**src/rtl/data_mem_strobe_bridge.sv**
```systemverilog
// data_mem_strobe_bridge
//   Converts core data-memory accesses (en/we/addr/wdata/strobe, held until
//   core_valid) into Controller read/write transactions. Partial-word stores
//   become a read-modify-write because the Controller has no byte strobes.
//   An optional per-transaction response timeout completes the access with
//   core_err=1.
//
// Ports
//   i_clk, i_rstn            clock, asynchronous active-low reset
//   core_en/we/addr/wdata/strobe   core request (held until core_valid)
//   core_valid               one-cycle completion pulse
//   core_rdata               load data, valid with core_valid
//   core_err                 timeout flag, qualified by core_valid
//   mem_read, mem_write      Controller request levels (never both high)
//   mem_addr                 word-aligned address, stable per transaction
//   mem_wdata                Controller write data
//   mem_rdata, mem_response  Controller read data and single-cycle completion
module data_mem_strobe_bridge #(
  parameter int unsigned ADDR_WIDTH     = 32,
  parameter int unsigned TIMEOUT_CYCLES = 0
) (
  input  logic                  i_clk,
  input  logic                  i_rstn,
  input  logic                  core_en,
  input  logic                  core_we,
  input  logic [ADDR_WIDTH-1:0] core_addr,
  input  logic [31:0]           core_wdata,
  input  logic [3:0]            core_strobe,
  output logic                  core_valid,
  output logic [31:0]           core_rdata,
  output logic                  core_err,
  output logic                  mem_read,
  output logic                  mem_write,
  output logic [ADDR_WIDTH-1:0] mem_addr,
  output logic [31:0]           mem_wdata,
  input  logic [31:0]           mem_rdata,
  input  logic                  mem_response
);

  localparam int unsigned CNT_W = (TIMEOUT_CYCLES > 0) ? $clog2(TIMEOUT_CYCLES + 1) : 1;

  typedef enum logic [2:0] {
    S_IDLE,
    S_RD,
    S_RMW_RD,
    S_WR,
    S_RESP
  } state_t;

  state_t                  state_q, state_d;
  logic [31:0]             wdata_q, wdata_d;
  logic [3:0]              strobe_q, strobe_d;
  logic                    hold_q, hold_d;
  logic [CNT_W-1:0]        cnt_q, cnt_d;
  logic                    expired;

  logic                    core_valid_d;
  logic [31:0]             core_rdata_d;
  logic                    core_err_d;
  logic                    mem_read_d;
  logic                    mem_write_d;
  logic [ADDR_WIDTH-1:0]   mem_addr_d;
  logic [31:0]             mem_wdata_d;

  // Byte offset bits are irrelevant to a word-wide Controller.
  logic unused_addr_bits;
  assign unused_addr_bits = ^core_addr[1:0];

  // Current cycle is the last one allowed without a response.
  assign expired = (TIMEOUT_CYCLES != 0) && (cnt_q == CNT_W'(TIMEOUT_CYCLES - 1));

  // State and registered outputs.
  always_ff @(posedge i_clk or negedge i_rstn) begin
    if (!i_rstn) begin
      state_q    <= S_IDLE;
      wdata_q    <= '0;
      strobe_q   <= '0;
      hold_q     <= 1'b0;
      cnt_q      <= '0;
      core_valid <= 1'b0;
      core_rdata <= '0;
      core_err   <= 1'b0;
      mem_read   <= 1'b0;
      mem_write  <= 1'b0;
      mem_addr   <= '0;
      mem_wdata  <= '0;
    end else begin
      state_q    <= state_d;
      wdata_q    <= wdata_d;
      strobe_q   <= strobe_d;
      hold_q     <= hold_d;
      cnt_q      <= cnt_d;
      core_valid <= core_valid_d;
      core_rdata <= core_rdata_d;
      core_err   <= core_err_d;
      mem_read   <= mem_read_d;
      mem_write  <= mem_write_d;
      mem_addr   <= mem_addr_d;
      mem_wdata  <= mem_wdata_d;
    end
  end

  // Next-state and next-output logic.
  always_comb begin
    state_d      = state_q;
    wdata_d      = wdata_q;
    strobe_d     = strobe_q;
    hold_d       = hold_q;
    cnt_d        = cnt_q;
    core_valid_d = 1'b0;
    core_rdata_d = core_rdata;
    core_err_d   = 1'b0;
    mem_read_d   = mem_read;
    mem_write_d  = mem_write;
    mem_addr_d   = mem_addr;
    mem_wdata_d  = mem_wdata;

    unique case (state_q)
      S_IDLE: begin
        if (core_en) begin
          mem_addr_d = {core_addr[ADDR_WIDTH-1:2], 2'b00};
          wdata_d    = core_wdata;
          strobe_d   = core_strobe;
          cnt_d      = '0;
          if (!core_we) begin
            state_d    = S_RD;
            mem_read_d = 1'b1;
          end else if (core_strobe == 4'hF) begin
            state_d     = S_WR;
            mem_write_d = 1'b1;
            mem_wdata_d = core_wdata;
          end else if (core_strobe == 4'h0) begin
            // Spend one silent RESP cycle so an empty store has the same
            // latency as an access answered immediately.
            state_d = S_RESP;
            hold_d  = 1'b1;
          end else begin
            state_d    = S_RMW_RD;
            mem_read_d = 1'b1;
          end
        end
      end

      S_RD: begin
        if (mem_response) begin
          core_rdata_d = mem_rdata;
          mem_read_d   = 1'b0;
          core_valid_d = 1'b1;
          state_d      = S_RESP;
        end else if (expired) begin
          core_rdata_d = '0;
          mem_read_d   = 1'b0;
          core_valid_d = 1'b1;
          core_err_d   = 1'b1;
          state_d      = S_RESP;
        end else if (TIMEOUT_CYCLES != 0) begin
          cnt_d = cnt_q + CNT_W'(1);
        end
      end

      S_RMW_RD: begin
        if (mem_response) begin
          // Merge: strobed lanes from the core, the rest from memory.
          for (int i = 0; i < 4; i++) begin
            mem_wdata_d[8*i +: 8] = strobe_q[i] ? wdata_q[8*i +: 8] : mem_rdata[8*i +: 8];
          end
          mem_read_d  = 1'b0;
          mem_write_d = 1'b1;
          cnt_d       = '0;
          state_d     = S_WR;
        end else if (expired) begin
          mem_read_d   = 1'b0;
          core_valid_d = 1'b1;
          core_err_d   = 1'b1;
          state_d      = S_RESP;
        end else if (TIMEOUT_CYCLES != 0) begin
          cnt_d = cnt_q + CNT_W'(1);
        end
      end

      S_WR: begin
        if (mem_response) begin
          mem_write_d  = 1'b0;
          core_valid_d = 1'b1;
          state_d      = S_RESP;
        end else if (expired) begin
          mem_write_d  = 1'b0;
          core_valid_d = 1'b1;
          core_err_d   = 1'b1;
          state_d      = S_RESP;
        end else if (TIMEOUT_CYCLES != 0) begin
          cnt_d = cnt_q + CNT_W'(1);
        end
      end

      S_RESP: begin
        if (hold_q) begin
          hold_d       = 1'b0;
          core_valid_d = 1'b1;
        end else begin
          state_d = S_IDLE;
        end
      end

      default: begin
        state_d = S_IDLE;
      end
    endcase
  end

endmodule

```
**config.mk**
```make
export PLATFORM = ihp-sg13g2
export DESIGN_NAME = data_mem_strobe_bridge
export DESIGN_NICKNAME = d
export VERILOG_FILES = /design/src/rtl/data_mem_strobe_bridge.sv
export SDC_FILE = /design/constraint.sdc
export NUM_CORES = 1
export LEC_CHECK = 0
export BUFFER_PORTS_ARGS = -buffer_cell sg13g2_buf_2
export CAP_MARGIN = 5
export CORE_MARGIN = 24
export CORE_UTILIZATION = 45
export CTS_CLUSTER_SIZE = 7
export DETAILED_ROUTE_END_ITERATION = 10
export PLACE_DENSITY_LB_ADDON = 0.25
export SYNTH_ARGS = -nofsm -noshare
export SYNTH_HDL_FRONTEND = slang
export SYNTH_SLANG_ARGS = --single-unit
```
**constraint.sdc**
```tcl
create_clock -name i_clk -period 3.2 [get_ports i_clk]
set_input_delay 0.16 -clock i_clk [delete_from_list [all_inputs] [get_ports i_clk]]
set_output_delay 0.16 -clock i_clk [all_outputs]
set_load 0.01 [all_outputs]
```
==> results.yml, run 1 <==
yosys:
  ys_seq_area_share_pct: 60.63
  synth_mux_area_share_pct: 21.47
  syn_area_um2: 11070
  synth.distinct_cells: 26
  synth_compound_area_share_pct: 6.768
  synthSimpleGateAreaFrac_pct: 7.278
  synth_comb_area_leader: "multiplexers"
  synthXorXnorAreaFrac_pct: 0.1311
  syn_avg_cell_area_um2: 22.82
  synth_warnings: 1
  synth_seq_cells: 137
  syn_inst: 485
sta:
  fin_crit_sh_pct: 52.22
  finalMaxSlewViolations: 0
  skew_ps: 7.046
  grt_setup_unrepaired: "false"
  hold_viol: 0
  setup_ws_ps: 1529
  setup_viol: 0
  tns_ps: 0
  relSlewSlack_pct: 86.77
  fin_crit_ps: 1671
  fmax_ghz: 0.5985
  tightest_slew_ps: 331.6
  drv_fanout: 1
clocking:
  cts_buffers: 49
  cts_tree: "done"
  cts_buffer_depth: 3
  htree_levels: 5
  clock_sinks: 137
  postCtsSetupRepairBufs: 0
  cts_root_buf: "buf_8"
  clkTransAtPathRegs_ps: 30
  clock_latency_ps: 370
floorplanning:
  nWellTaps: 0
  dieArea_um2: 41960
  start_util_pct: 46.79
  std_cell_rows: 40
  fp.dieW_um: 204.8
  core_region_area_um2: 23660
  io_pins: 205
  fp.dieH_um: 204.8
global_route:
  first_global_vias: 5443
  grt_pass1_wl_mm: 40.16
  grt_busiest_layer: "Metal2"
  track_usage_pct: 8.524
  antenna_found_initial: 0
  metal2_usage_pct: 22.01
  overflow: 0
  gr-usage-metal4_pct: 0.07345
  grt_max_degree: 17
  use_metal3_pct: 12.99
job:
  drv_cap: 0
final_layout:
  flow.area_growth_from_synthesis_pct: 45.39
  final_nets: 965
  finalNonFillerCells: 867
  drive_above_1_share_pct: 28.95
  antenna_cells: 0
  layout_common_cells: "199 x buf_2, 137 x dfrbpq_1, 131 x mux2_1"
  final_common_cell: "buf_2"
placement:
  dp_slack_ps: 1581
  hpwl_mm: 19.69
  placedCellCount: 712
  routabilityCongestion: 0.5655
  port_buffers: 199
route:
  first_pass_iters: 4
  drcViolationCount: 0
  finalWirelength_mm: 26.78
  wl_per_cell_um: 30.89
  vias: 4949
  viasPerCell: 5.708
  detail_route.iter0.violations: 203
  ant_nets: 0
setup_path:
  crit_path_start_kind: "flop"
  critPathMaxFanout: 8
  path_class: "reg2reg"
  r2r_slack_ps: 1530
  critPathArrivalTime_ps: 1920
  cp.required_ps: 3450
  end_kind: "flop"
status:
  violations: "fanout limit"
  outcome: "complete, but fails checks"
power:
  leakage_nw: 634.2
  p_per_area_nw_per_um2: 497.8
  ir_drop_mv: 5.381
min_path:
  hp-class: "in2reg"
==> stage by stage <==
step,power [mW],util (%),hold WS [ps],area (µm²)
6_report,8.012,68.02,18.78,16090
5_1_grt,8.382,68.02,4.637,16090
4_1_cts,8.041,68.02,6.427,16090
3_5_place_dp,5.847,54.76,294.0,12960
3_3_place_gp,5.787,54.76,284.9,12960
2_1_floorplan,5.009,-,257.0,11080
==> registers in the layout (all words and copies together) (netlist names) <==
name / flops
core_rdata: 32
mem_addr: 30
hold_q: 1
mem_wdata: 32
state_q: 3
strobe_q: 4
core_valid: 1
wdata_q: 32
mem_read: 1
mem_write: 1
==> cell usage after synthesis <==
library cell / n / area, µm²
a21o_1: 2 / 25.40
a21oi_1: 67 / 607.8
a22oi_1: 4 / 43.39
and2_1: 1 / 9.072
and4_1: 1 / 14.52
buf_1: 19 / 137.9
buf_2: 7 / 63.50
buf_4: 6 / 87.09
buf_8: 4 / 94.35
dfrbpq_1: 137 / 6711
inv_1: 4 / 21.77
mux2_1: 131 / 2377
nand2_1: 4 / 29.03
nand2_2: 1 / 10.89
nand2b_1: 5 / 45.36
nand3_1: 7 / 63.50
nand3b_1: 1 / 12.70
nand4_1: 1 / 10.89
nor2_1: 34 / 246.8
nor2_2: 2 / 21.77
nor2b_1: 35 / 317.5
nor4_1: 1 / 10.89
o21ai_1: 8 / 72.58
or3_1: 1 / 12.70
tielo: 1 / 7.258
xor2_1: 1 / 14.52
==> critical path, cell delays in order, from the launching register on <==
cell and delay [ps]:
dfrbpq_1 200, buf_1 160, inv_1 90, nand3_1 140, buf_1 220, buf_1 260, buf_1 270, mux2_1 220
==> path summary, 6_finish.rpt <==
path	startpoint	to	depth (start not counted)
setup / recovery	state_q[1]	mem_addr[28]	7
hold / removal	core_strobe[1]	strobe_q[1]	2
setup reg to reg	state_q[1]	mem_addr[28]	7
hold reg to reg	mem_read	mem_read	2
max in group asynchronous	i_rstn	core_rdata[26]	6
min in group asynchronous	i_rstn	mem_addr[6]	2
==> power breakdown <==
group,internal (mW),switching (mW)
logic,1.15,0.934
registers,3.51,0.312
clock network,1.49,0.620
==> final cells by class <==
class                           instances  area (µm²)
Clock inverter                          9       48.99
Fill cell                            1037        7566
Sequential cell                       137        6711
Clock buffer                           49        1504
Inverter                                4       21.77
Multi-Input combinational cell        307        3946
Tie cell                                3       21.77
Timing Repair Buffer                  358        3839
==> routing by layer <==
layer   wire length (µm)  up-vias
Metal1                 -     2562
Metal2             15190     2306
Metal3             11170       81
Metal4               429        0
Metal5                 0        -
==> timing repair <==
action                     in CTS  in global routing
hold endpoints to repair       97                  0
gates resized for setup         0                  0
setup endpoints to repair       0                  0
hold buffers                   97                  0
==> cells by family (layout without fill, tap and decap cells) <==
group / count (synthesis) / count (layout)
AND/OR/NAND/NOR: 94 / 94
flip-flops: 137 / 137
buffers and inverters: 40 / 420
XOR/XNOR: 1 / 1
multiplexers: 131 / 131
AO/OA/AOI/OAI: 81 / 81
other: 1 / 3
(Power assumes the default switching activity.)
==> run 2, diff against run 1 <==
clock period = 1.7 ns   (was 3.2 ns; I/O delays follow)
==> run 2 against run 1 <==
The run still ends with fanout limit unresolved; combinational power up 90%; highest routed layer unchanged; clock skew down 1.5 ps; fmax up 23%; sequential power up 90%; utilization up 0.49 points; largest power group unchanged; worst hold slack better by 10 ps; cell count up 0.81%.
==> results.yml, run 2 (synthesized netlist as in run 1, its figures left out) <==
route:
  viasPerCell: 5.649
  ant_nets: 0
  vias: 4937
  first_pass_iters: 4
  detail_route.iter0.violations: 228
  wl_per_cell_um: 31.80
  finalWirelength_mm: 27.79
  drcViolationCount: 0
global_route:
  track_usage_pct: 8.852
  first_global_vias: 5412
  grt_pass1_wl_mm: 41.44
  overflow: 0
  antenna_found_initial: 0
  grt_max_degree: 17
floorplanning:
  std_cell_rows: 40
  fp.dieH_um: 204.8
  fp.dieW_um: 204.8
  core_region_area_um2: 23660
  dieArea_um2: 41960
  nWellTaps: 0
  start_util_pct: 46.79
  io_pins: 205
final_layout:
  finalNonFillerCells: 874
  final_common_cell: "buf_2"
  flow.area_growth_from_synthesis_pct: 46.43
  drive_above_1_share_pct: 29.52
  largest_registers: "core_rdata (32), mem_wdata (32), wdata_q (32)"
  final_nets: 972
  nFillCells: 998
  antenna_cells: 0
  layout_common_cells: "203 x buf_2, 137 x dfrbpq_1, 131 x mux2_1"
setup_path:
  crit_path_start_kind: "flop"
  cp_cell_sequence: "nand3b_1, o21ai_1, nand2_2, buf_4, buf_2, mux2_1"
  critical_path.startpoint: "state_q[1]"
  regToRegEndpoint: "mem_wdata[14]"
  path_class: "reg2reg"
  critPathArrivalTime_ps: 1610
  cp.required_ps: 1940
  r2r_slack_ps: 340
  crit_end: "mem_wdata[14]"
  rr_startpoint: "state_q[1]"
  critPathMaxFanout: 8
  critPathMaxStageDelay_ps: 240
  reg2reg_depth: 6
  end_kind: "flop"
  slowest_stage: "dfrbpq_1"
clocking:
  clkTransAtPathRegs_ps: 30
  cts_root_buf: "buf_8"
  cts_resized: 0
  cts_tree: "done"
  clock_latency_ps: 370
  cts_buffers: 49
  htree_levels: 5
  cts-hold-fix-buffers: 100
  cts_buffer_depth: 3
  postCtsSetupRepairBufs: 0
  clock_sinks: 137
job:
  drv_cap: 0
sta:
  skew_ps: 5.540
  setup_viol: 0
  drv_fanout: 1
  grt_setup_unrepaired: "false"
  finalMaxSlewViolations: 0
  hold_viol: 0
  relSlewSlack_pct: 86.63
  fin_crit_sh_pct: 80.21
  fin_crit_ps: 1364
  tns_ps: 0
  tightest_slew_ps: 335.2
  whs_ps: 29.17
  fmax_ghz: 0.7333
status:
  outcome: "complete, but fails checks"
  violations: "fanout limit"
power:
  ir_drop_mv: 8.536
  leakage_nw: 636.0
  p_total_mw: 15.18
  p_per_area_nw_per_um2: 936.7
placement:
  port_buffers: 199
  placedCellCount: 716
  hpwl_mm: 20.11
  routabilityCongestion: 0.5742
min_path:
  holdPathStages: 4
  hp-class: "in2reg"
==> run 2: cell count changes in the layout (fill, tap and decap cells not counted), sizes merged <==
cell / change
buf: +4
dlygate4sd3: +3
==> run 2: area by class of cell <==
cell class	instances	area, µm²	share of cell area (%)
flip-flops and latches	137	6711	41.40
tie cells	3	21.77	0.1343
inverters	4	21.77	0.1343
repair buffers	365	3955	24.40
clock inverters	9	48.99	0.3022
clock buffers	49	1504	9.279
multi-input cells	307	3946	24.35
==> run 2: stage by stage <==
stage | setup WS (ps) | util, % | area [µm²]
floorplan | 688.8 | - | 11080
global placement | 388.9 | 55.05 | 13020
detailed placement | 355.5 | 55.05 | 13020
CTS | 341.6 | 68.51 | 16210
global route | 221.5 | 68.51 | 16210
finish | 336.4 | 68.51 | 16210
==> run 2: metal layers <==
| layer | wire [µm] | track usage (%) |
|---|---|---|
| Metal2 | 15970 | 23.28 |
| Metal3 | 11400 | 13.21 |
| Metal4 | 410 | 0.02099 |
| Metal5 | 0 | 0 |
==> run 2: power by group <==
part	switching [mW]	internal, mW
clock network	1.18	2.80
registers	0.629	6.61
logic	1.78	2.19
==> run 2: worst min-delay path by stage <==
stage | to | startpoint | slack [ps]
after CTS | mem_read | mem_response | 4
after floorplan | core_rdata[0] | i_rstn | 180
after detailed placement | mem_read | mem_read | 280
after global placement | mem_addr[21] | core_addr[21] | 280
final | mem_write | core_en | 30
after global routing | mem_write | core_en | 10
==> run 2: critical path: cells and delay by family, from the launching register on <==
| family | cells | cell delay, ps |
|---|---|---|
| AOI/OAI and AO/OA | 1 | 160 |
| buffers and inverters | 2 | 300 |
| DFF | 1 | 240 |
| muxes | 1 | 170 |
| and+or+nand+nor | 2 | 360 |
==> run 3, diff against run 2 <==
clock period = 1.3 ns   (was 1.7 ns; I/O delays follow)
==> run 3 against run 2 <==
The flow still finishes with violations (fanout limit); worst hold slack improved by 1.4 ps; die area did not move; clock power increased by 31%; largest power group unchanged; highest routed layer unchanged.
==> results.yml, run 3 (synthesized netlist as in run 1, its figures left out) <==
status:
  outcome: "complete, but fails checks"
  violations: "fanout limit"
final_layout:
  largest_registers: "core_rdata (32), mem_wdata (32), wdata_q (32)"
  antenna_cells: 0
  drive_above_1_share_pct: 32.08
  flow.area_growth_from_synthesis_pct: 47.22
  final_common_cell: "buf_2"
  layout_common_cells: "221 x buf_2, 136 x dfrbpq_1, 131 x mux2_1"
  nFillCells: 994
  final_nets: 974
sta:
  tns_ps: 0
  skew_ps: 13.54
  drv_fanout: 1
  hold_viol: 0
  grt_setup_unrepaired: "false"
  setup_viol: 0
  fmax_ghz: 0.8139
  whs_ps: 30.53
  fin_crit_ps: 1229
  setup_ws_ps: 71.31
  finalMaxSlewViolations: 0
  relSlewSlack_pct: 90.21
  tightest_slew_ps: 245.4
  fin_crit_sh_pct: 94.51
clocking:
  cts_root_buf: "buf_8"
  clock_latency_ps: 370
  clkTransAtPathRegs_ps: 20
  cts_buffer_depth: 3
  cts_tree: "done"
  cts_buffers: 49
  clock_sinks: 137
  htree_levels: 5
floorplanning:
  fp.dieH_um: 204.8
  fp.dieW_um: 204.8
  io_pins: 205
  std_cell_rows: 40
  nWellTaps: 0
  start_util_pct: 46.79
  core_region_area_um2: 23660
  dieArea_um2: 41960
route:
  viasPerCell: 5.699
  detail_route.iter0.violations: 212
  vias: 4992
  finalWirelength_mm: 27.62
  ant_nets: 0
  drcViolationCount: 0
  first_pass_iters: 4
  wl_per_cell_um: 31.53
setup_path:
  critPathArrivalTime_ps: 1480
  cp.required_ps: 1550
  critPathMaxFanout: 4
  reg2reg_depth: 5
  critPathTopFamily: "buffers and inverters"
  cp_common_cell: "dlygate4sd3_1"
  end_kind: "flop"
  r2r_slack_ps: 100
  crit_path_start_kind: "input pin"
  regToRegEndpoint: "mem_read"
  rr_startpoint: "state_q[1]"
  critPathMaxStageDelay_ps: 380
  crit_buf_inv: 4
  slowest_stage: "dlygate4sd3_1"
  cp_cell_sequence: "dlygate4sd3_1, buf_2, nor4_1, buf_1, o21ai_1, nand3_1, a22oi_1, dlygate4sd3_1"
  path_class: "in2reg"
global_route:
  grt_max_degree: 17
  first_global_vias: 5417
  grt_pass1_wl_mm: 41.24
  antenna_found_initial: 0
  overflow: 0
  track_usage_pct: 8.819
placement:
  routabilityCongestion: 0.5658
  hpwl_mm: 19.93
  port_buffers: 199
  dp_slack_ps: 49.58
power:
  leakage_nw: 635.4
  ir_drop_mv: 30.93
  p_per_area_nw_per_um2: 1222
  p_total_mw: 19.91
min_path:
  hp-class: "in2async"
job:
  drv_cap: 0
==> run 3: cell count changes in the layout (fill, tap and decap cells not counted) <==
cell      change
buf_1        -20
buf_2        +18
buf_4         +3
buf_8         +1
dfrbpq_1      -1
dfrbpq_2      +1
==> run 3: layout make-up <==
class	count	area, µm²	share of cell area, %
flip-flops and latches	137	6713	41.19
inverters	4	21.77	0.1336
multi-input cells	307	3946	24.22
repair buffers	367	4041	24.79
tie cells	3	21.77	0.1336
clock buffers	49	1504	9.230
clock inverters	9	48.99	0.3006
==> run 3: timing repair <==
action | 4_1_cts | 5_1_grt
hold buffers | 100 | 0
gates resized for setup | 0 | 2
endpoints found under the setup margin | 0 | 17
setup buffers | 0 | 2
hold endpoints to repair | 130 | 0
==> run 3: worst max path at each step <==
stage                               from  cells after the start            end  slack [ps]
after floorplan               state_q[1]                      6  mem_wdata[10]         290
after global placement        state_q[0]                      5   mem_addr[12]          50
after detailed placement      state_q[2]                      5   mem_addr[12]          50
after CTS                     state_q[0]                      5   mem_addr[13]          30
after global routing      core_strobe[2]                      8       mem_read          20
final                     core_strobe[2]                      8       mem_read          70
==> run 3: per-stage QoR <==
step                      std cells  cell area, µm²  util [%]
after floorplan                 487           11080         -
after global placement          716           13090     55.31
after CTS                       874           16270     68.77
after global routing            876           16300     68.88
after detailed placement        716           13090     55.31
final                           876           16300     68.88
==> run 3: report_power, final <==
group | total (mW) | internal (mW) | switching (mW)
Combinational | 5.26 | 2.92 | 2.34
Clock | 5.21 | 3.66 | 1.54
Sequential | 9.45 | 8.64 | 0.805
==> run 3: layer usage <==
| metal | routed length (µm) | GRT usage, % | part of all wire, % | vias up |
|---|---|---|---|---|
| Metal4 | 581 | 0.08395 | 2.1 | 0 |
| Metal1 | - | - | - | 2581 |
| Metal3 | 11200 | 12.95 | 41 | 99 |
| Metal5 | 0 | 0 | 0 | - |
| Metal2 | 15840 | 23.40 | 57 | 2312 |
